$ cat src/rtl/tdm_mux2_scheduler.sv
// Two-channel word serializer feeding a 2:1 enable-gated mux.
// Each channel buffers one word; a two-state FSM shifts the chosen word out MSB first.

module tdm_mux2_chan #(
    parameter int WIDTH = 8
) (
    input  logic             clk,
    input  logic             rst_n,
    input  logic [WIDTH-1:0] data_i,
    input  logic             valid_i,
    input  logic             shift_i,
    input  logic             clear_i,
    output logic             ready_o,
    output logic             msb_o,
    output logic             full_o
);

    logic [WIDTH-1:0] sr_q, sr_d;
    logic             full_q, full_d;
    logic             accept;

    assign accept = valid_i & ~full_q;

    always_comb begin
        sr_d   = sr_q;
        full_d = full_q;
        if (accept) begin
            sr_d   = data_i;
            full_d = 1'b1;
        end else begin
            if (shift_i) sr_d   = {sr_q[WIDTH-2:0], 1'b0};
            if (clear_i) full_d = 1'b0;
        end
    end

    always_ff @(posedge clk or negedge rst_n) begin
        if (!rst_n) begin
            sr_q   <= '0;
            full_q <= 1'b0;
        end else begin
            sr_q   <= sr_d;
            full_q <= full_d;
        end
    end

    assign ready_o = ~full_q;
    assign msb_o   = sr_q[WIDTH-1];
    assign full_o  = full_q;

endmodule

module tdm_mux2_scheduler #(
    parameter int WIDTH = 8
) (
    input  logic             clk,
    input  logic             rst_n,
    input  logic [WIDTH-1:0] in0_data,
    input  logic             in0_valid,
    output logic             in0_ready,
    input  logic [WIDTH-1:0] in1_data,
    input  logic             in1_valid,
    output logic             in1_ready,
    output logic [1:0]       d,
    output logic             s,
    output logic             en,
    output logic             done
);

    localparam int CW = (WIDTH > 1) ? $clog2(WIDTH) : 1;
    localparam logic [CW-1:0] LAST_CNT = CW'(WIDTH - 1);

    typedef enum logic {IDLE = 1'b0, SHIFT = 1'b1} state_t;

    state_t           state_q, state_d;
    logic             s_q, s_d;
    logic             last_q, last_d;
    logic             done_q, done_d;
    logic [CW-1:0]    cnt_q, cnt_d;
    logic             last_bit;

    logic [1:0][WIDTH-1:0] ch_data;
    logic [1:0]            ch_valid, ch_shift, ch_clear, ch_ready, ch_msb, ch_full;

    assign ch_data  = {in1_data, in0_data};
    assign ch_valid = {in1_valid, in0_valid};
    assign last_bit = (state_q == SHIFT) && (cnt_q == LAST_CNT);

    for (genvar g = 0; g < 2; g++) begin : g_ch
        assign ch_shift[g] = (state_q == SHIFT) && (s_q == 1'(g));
        assign ch_clear[g] = ch_shift[g] && last_bit;

        tdm_mux2_chan #(.WIDTH(WIDTH)) u_chan (
            .clk     (clk),
            .rst_n   (rst_n),
            .data_i  (ch_data[g]),
            .valid_i (ch_valid[g]),
            .shift_i (ch_shift[g]),
            .clear_i (ch_clear[g]),
            .ready_o (ch_ready[g]),
            .msb_o   (ch_msb[g]),
            .full_o  (ch_full[g])
        );
    end

    always_ff @(posedge clk or negedge rst_n) begin
        if (!rst_n) begin
            state_q <= IDLE;
            s_q     <= 1'b0;
            last_q  <= 1'b1;
            done_q  <= 1'b0;
            cnt_q   <= '0;
        end else begin
            state_q <= state_d;
            s_q     <= s_d;
            last_q  <= last_d;
            done_q  <= done_d;
            cnt_q   <= cnt_d;
        end
    end

    always_comb begin
        state_d = state_q;
        case (state_q)
            IDLE:    if (|ch_full) state_d = SHIFT;
            SHIFT:   if (last_bit) state_d = IDLE;
            default: state_d = IDLE;
        endcase
    end

    // On a tie the channel that was not served last wins.
    always_comb begin
        s_d    = s_q;
        last_d = last_q;
        cnt_d  = cnt_q;
        done_d = 1'b0;
        if (state_q == IDLE) begin
            if (|ch_full) begin
                s_d   = (&ch_full) ? ~last_q : ch_full[1];
                cnt_d = '0;
            end
        end else begin
            cnt_d = cnt_q + 1'b1;
            if (last_bit) begin
                cnt_d  = '0;
                last_d = s_q;
                done_d = 1'b1;
            end
        end
    end

    always_comb begin
        en        = (state_q == SHIFT);
        s         = s_q;
        done      = done_q;
        d         = ch_msb;
        in0_ready = ch_ready[0];
        in1_ready = ch_ready[1];
    end

endmodule
$ cat config.mk
export PLATFORM = ihp-sg13g2
export DESIGN_NAME = tdm_mux2_scheduler
export DESIGN_NICKNAME = d
export VERILOG_FILES = /design/src/rtl/tdm_mux2_scheduler.sv
export SDC_FILE = /design/constraint.sdc
export NUM_CORES = 1
export LEC_CHECK = 0
export BUFFER_PORTS_ARGS = -buffer_cell sg13g2_buf_2
export CAP_MARGIN = 25
export CELL_PAD_IN_SITES_DETAIL_PLACEMENT = 0
export CELL_PAD_IN_SITES_GLOBAL_PLACEMENT = 1
export CORE_AREA = 22 22 93 96
export CTS_CLUSTER_SIZE = 4
export DETAILED_ROUTE_END_ITERATION = 10
export DIE_AREA = 0 0 115 118
export PLACE_DENSITY_LB_ADDON = 0.1
export SLEW_MARGIN = 20
export SYNTH_ARGS = -nofsm -noshare
export SYNTH_HDL_FRONTEND = slang
export SYNTH_HIERARCHICAL = 1
export SYNTH_SLANG_ARGS = --single-unit
$ cat constraint.sdc
create_clock -name clk -period 3.1 [get_ports clk]
set_clock_uncertainty 0.1 [all_clocks]
set_input_delay 0.93 -clock clk [delete_from_list [all_inputs] [get_ports clk]]
set_output_delay 0.93 -clock clk [all_outputs]
set_load 0.005 [all_outputs]
# Word-level counts from Yosys, hierarchy flattened
# Cells that the tools add are included.
[word_totals]
regBits = 25
inputBits = 20
out_inout_bits = 7
wordCells = 49
[classes]
add_sub_neg = 1
n_eq_ne = 1
n_mux = 17
n_bitwise = 7
n_reduce_logical = 14
[ops]
columns = ["op", "n"]
rows = [
  ["$mux 8", 4],
  ["$reduce_bool 2->1", 5],
  ["$mux 1", 9],
  ["$mux 3", 3],
  ["$reduce_and 2->1", 3],
  ["$logic_and 1x1->1", 5],
  ["$not 1->1", 5],
  ["$add 3x1->3 const B", 1],
  ["$eq 3x3->1 const B", 1],
  ["$and 1x1->1", 2],
  ["$pmux 1 s2", 1],
  ["$reduce_or 2->1", 1],
]

# Longest topological paths before layout
[logic_depth]
word_depth = 5
ltp_mapped = 5
mapped_depth_nobuf = 4

# Hierarchy
# Netlist, hierarchy kept.
[by_module_without_submodules]
columns = ["module", "n_inst", "cells_each", "area_each_um2", "seq_area_each_um2"]
rows = [
  ["tdm_mux2_chan", 2, 30, 798.3, 440.9],
  ["tdm_mux2_scheduler", 1, 31, 557.0, 342.9],
]

# Least setup slack after synthesis
# OpenSTA, ideal clock, no wires.
[synth_timing]
path_kind = "input port to flip-flop"
start = "input port in1_valid"
end = "register g_ch[1].u_chan.sr_q[1]"
setup_time_ns = 0.122
t_arrival_ns = 1.185
required_time_ns = 2.878
setup_slack_ns = 1.693
stages = 3
path_buffers = 1
cell_sequence = "nand2b_2 buf_8 mux2_1"
[synth_between]
elab_chain_cells = 2
word_cells_on_any_way = 3
cone_classes = "1 x mux; 1 x bitwise; 1 x reduce/logical"
[synth_lines]
columns = ["item", "line_no", "rtl"]
rows = [
  ["start: declaration", "61", "input logic in1_valid,"],
  ["$and 1x1->1 *", "22", "assign accept = valid_i & ~full_q;"],
  ["$mux 8 / $reduce_bool 2->1 (equally long branches)", "n/a", ""],
  ["end signal: assignment", "41", "sr_q <= sr_d;"],
  ["end: declaration", "18", "logic [WIDTH-1:0] sr_q, sr_d;"],
]
# Every way passes the cells marked *; elsewhere a longest branch is shown, timed or not.
# A chain may end at the register's enable or synchronous reset.

# Final worst setup path
[layout_timing]
start = "register g_ch[1].u_chan.full_q"
end = "output port in1_ready"
[layout_between]
elab_chain_cells = 1
[layout_lines]
columns = ["item", "line_no", "rtl"]
rows = [
  ["start: declaration", "19", "logic full_q, full_d;"],
  ["start signal: assignment", "42", "full_q <= full_d;"],
  ["$not 1->1", "46", "assign ready_o = ~full_q;"],
  ["end: declaration", "62", "output logic in1_ready,"],
]
# Every way passes these cells.

==> reports/metrics.cfg <==
[status]
outcome = completed

[yosys]
ys_ff_latch = 25
yosys.cell_count.top_type = mux2_1
netlist_area_um2 = 2150
synth_area_leaders = dfrbpq_1 (57%), mux2_1 (25%), buf_8 (4.4%)
synth_top_area_share_pct = 56.9
synth_largest_area_cell = dfrbpq_1
ys_seq_area_share_pct = 56.9
ys_warn_count = 5
syn_nets = 111
synth_cells = 91
synth.top_cells.by_count = mux2_1 (30), dfrbpq_1 (25), inv_1 (5), o21ai_1 (5)
avgSynthCellArea_um2 = 23.7
synthFlopType = dfrbpq_1
yosys.cell_types.count = 16

[route]
drc = 0
totalWireLength_mm = 3.37
vias_per_cell = 5.60
route.vias.total = 711
ant_nets = 0
wl_per_cell_um = 26.6
dr.pass1.iters = 3
dr.first_iter.drc_count = 14

[cells_and_area]
num-nets-final = 146
drive_gt1_share_pct = 26.0
fin_area_um2 = 2430
syn2layout_area_growth_pct = 12.7
n_antenna_cell = 0
fin_cells = 127

[timing]
final_hold_viol_count = 0
max_clock_freq_mhz = 623
drv_fanout = 0
setup_viol = 0
finalCritPeriodShare_pct = 51.8
worstMarginPinSlew_ns = 0.429
max-slew-margin-rel_pct = 82.9
setup_tns_ns = 0
rsz0062_at_grt = no
drv_slew = 0
final.min_clock_period_ns = 1.61

[run]
drv_cap = 0

[place]
io_buffers = 26
gp_congestion = 0.492
place.detailed.hpwl_mm = 2.70
place_inst = 119
placed_area_um2 = 2340

[global_routing]
grt_usage_pct = 3.61
grt_pass1_wl_mm = 5.17
grt_pass1_vias = 780
grt_use_metal2_pct = 9.11
gr-usage-metal3_pct = 5.67
grt_antenna_before_repair = 0
grt_overflow = 0
grt_max_degree = 9
grt.busiest_layer = Metal2
grt_use_metal4_pct = 0

[clock_network]
ctsResizeCount = 0
cts_tree = built
clk_latency_ns = 0.19
ctsHoldBuffers = 0
cts-htree-levels = 2
clk_path_buf_depth = 2
clock_tree.root_cell = buf_4
numCtsBuffers = 5
postCtsSetupBuffers = 0
clock_sinks = 25
clkTransAtPathRegs_ns = 0.05

[die]
fp.dieW_um = 115
boundaryPins = 27
die-area_um2 = 13600
core_area_um2 = 5070
initial_core_util_pct = 42.5
rows = 19
fp.dieH_um = 118
n_tap_cell = 0

[min_path]
hold_class = flop to flop
hp-start = last_q
hold_path_depth = 1
hold_end = last_q

[power_and_ir_drop]
vdd_drop_max_mv = 2.90
powerDensity_nw_per_um2 = 488
total_power_uw = 1180
leakagePower_uw = 0.177

[setup_path]
rr_endpoint = g_ch[0].u_chan/sr_q[1]
worst-endpoint-required_ns = 2.07
startpoint_type = flop
path_class = flop to output pin
reg2reg_depth = 4
arrival_ns = 0.58
cp-end-kind = output pin
reg2reg_from = en
r2r_slack_ns = 1.90
cp-startpoint = g_ch[1].u_chan/full_o
critPathMaxFanout = 5

## critical path, stage by stage (launching register included)
cell and delay, ns:
dfrbpq_1 0.23, inv_1 0.07, buf_2 0.09
## stage by stage
| step | hold slack, ns | setup WS (ns) | util [%] |
|---|---|---|---|
| floorplan | 0.182 | 1.69 | - |
| global placement | 0.212 | 1.37 | 46.2 |
| global route | 0.234 | 1.42 | 47.9 |
| finish | 0.217 | 1.49 | 47.9 |
| CTS | 0.221 | 1.47 | 47.9 |
| detailed placement | 0.208 | 1.35 | 46.2 |
## cell families (layout without fill, tap and decap cells)
| kind of cell | after synthesis | count (layout) | share of synthesized area (%) |
|---|---|---|---|
| mux | 30 | 30 | 25.3 |
| xor+xnor | 2 | 2 | 1.35 |
| flops | 25 | 25 | 56.9 |
| buf+inv | 9 | 45 | 5.64 |
| compound gates | 9 | 9 | 3.96 |
| simple gates | 16 | 16 | 6.91 |
## layout make-up
type                       count  area [µm²]
sequential                    25        1220
clock buffer                   5        72.6
inverter                       5        27.2
clock inverter                 3        16.3
multi-input combinational     57         807
fill                         302        2640
timing repair buffer          32         279
## metal layers
layer / up-vias / wire length, µm
Metal3: 2 / 1470
Metal5: - / 0
Metal2: 301 / 1900
Metal1: 408 / -
Metal4: 0 / 3
## state kept, by name, indices dropped and copies added (netlist names)
name                count
s                       1
g_ch.u_chan/sr_q       16
last_q                  1
g_ch.u_chan/full_o      2
en                      1
done                    1
cnt_q                   3
## how the worst max path moves through the flow
stage,cells past startpoint,slack [ns],to
3_5_place_dp,3,1.35,g_ch[1].u_chan/sr_q[2]
2_1_floorplan,3,1.69,g_ch[1].u_chan/sr_q[1]
3_3_place_gp,3,1.37,g_ch[1].u_chan/sr_q[2]
4_1_cts,2,1.47,in1_ready
5_1_grt,2,1.42,in1_ready
6_report,2,1.49,in1_ready
## cells in the final DEF (no fill, tap or decap)
cell and instances:
xnor2_1 2, dfrbpq_1 25, nor2_1 4, nand2b_1 1, buf_4 5, nor2b_1 2, buf_1 6, a21o_1 1
buf_2 26, a21oi_1 3, nand2_1 1, nand3_1 3, nand4_1 1, and2_1 2, o21ai_1 5, inv_1 8
mux2_1 30, nand2b_2 2
## report_power, final
part           internal, µW  switching (µW)
clock network          62.4            65.1
registers               637            60.6
logic                   231             128
total                   931             253
(Power assumes the default switching activity.)
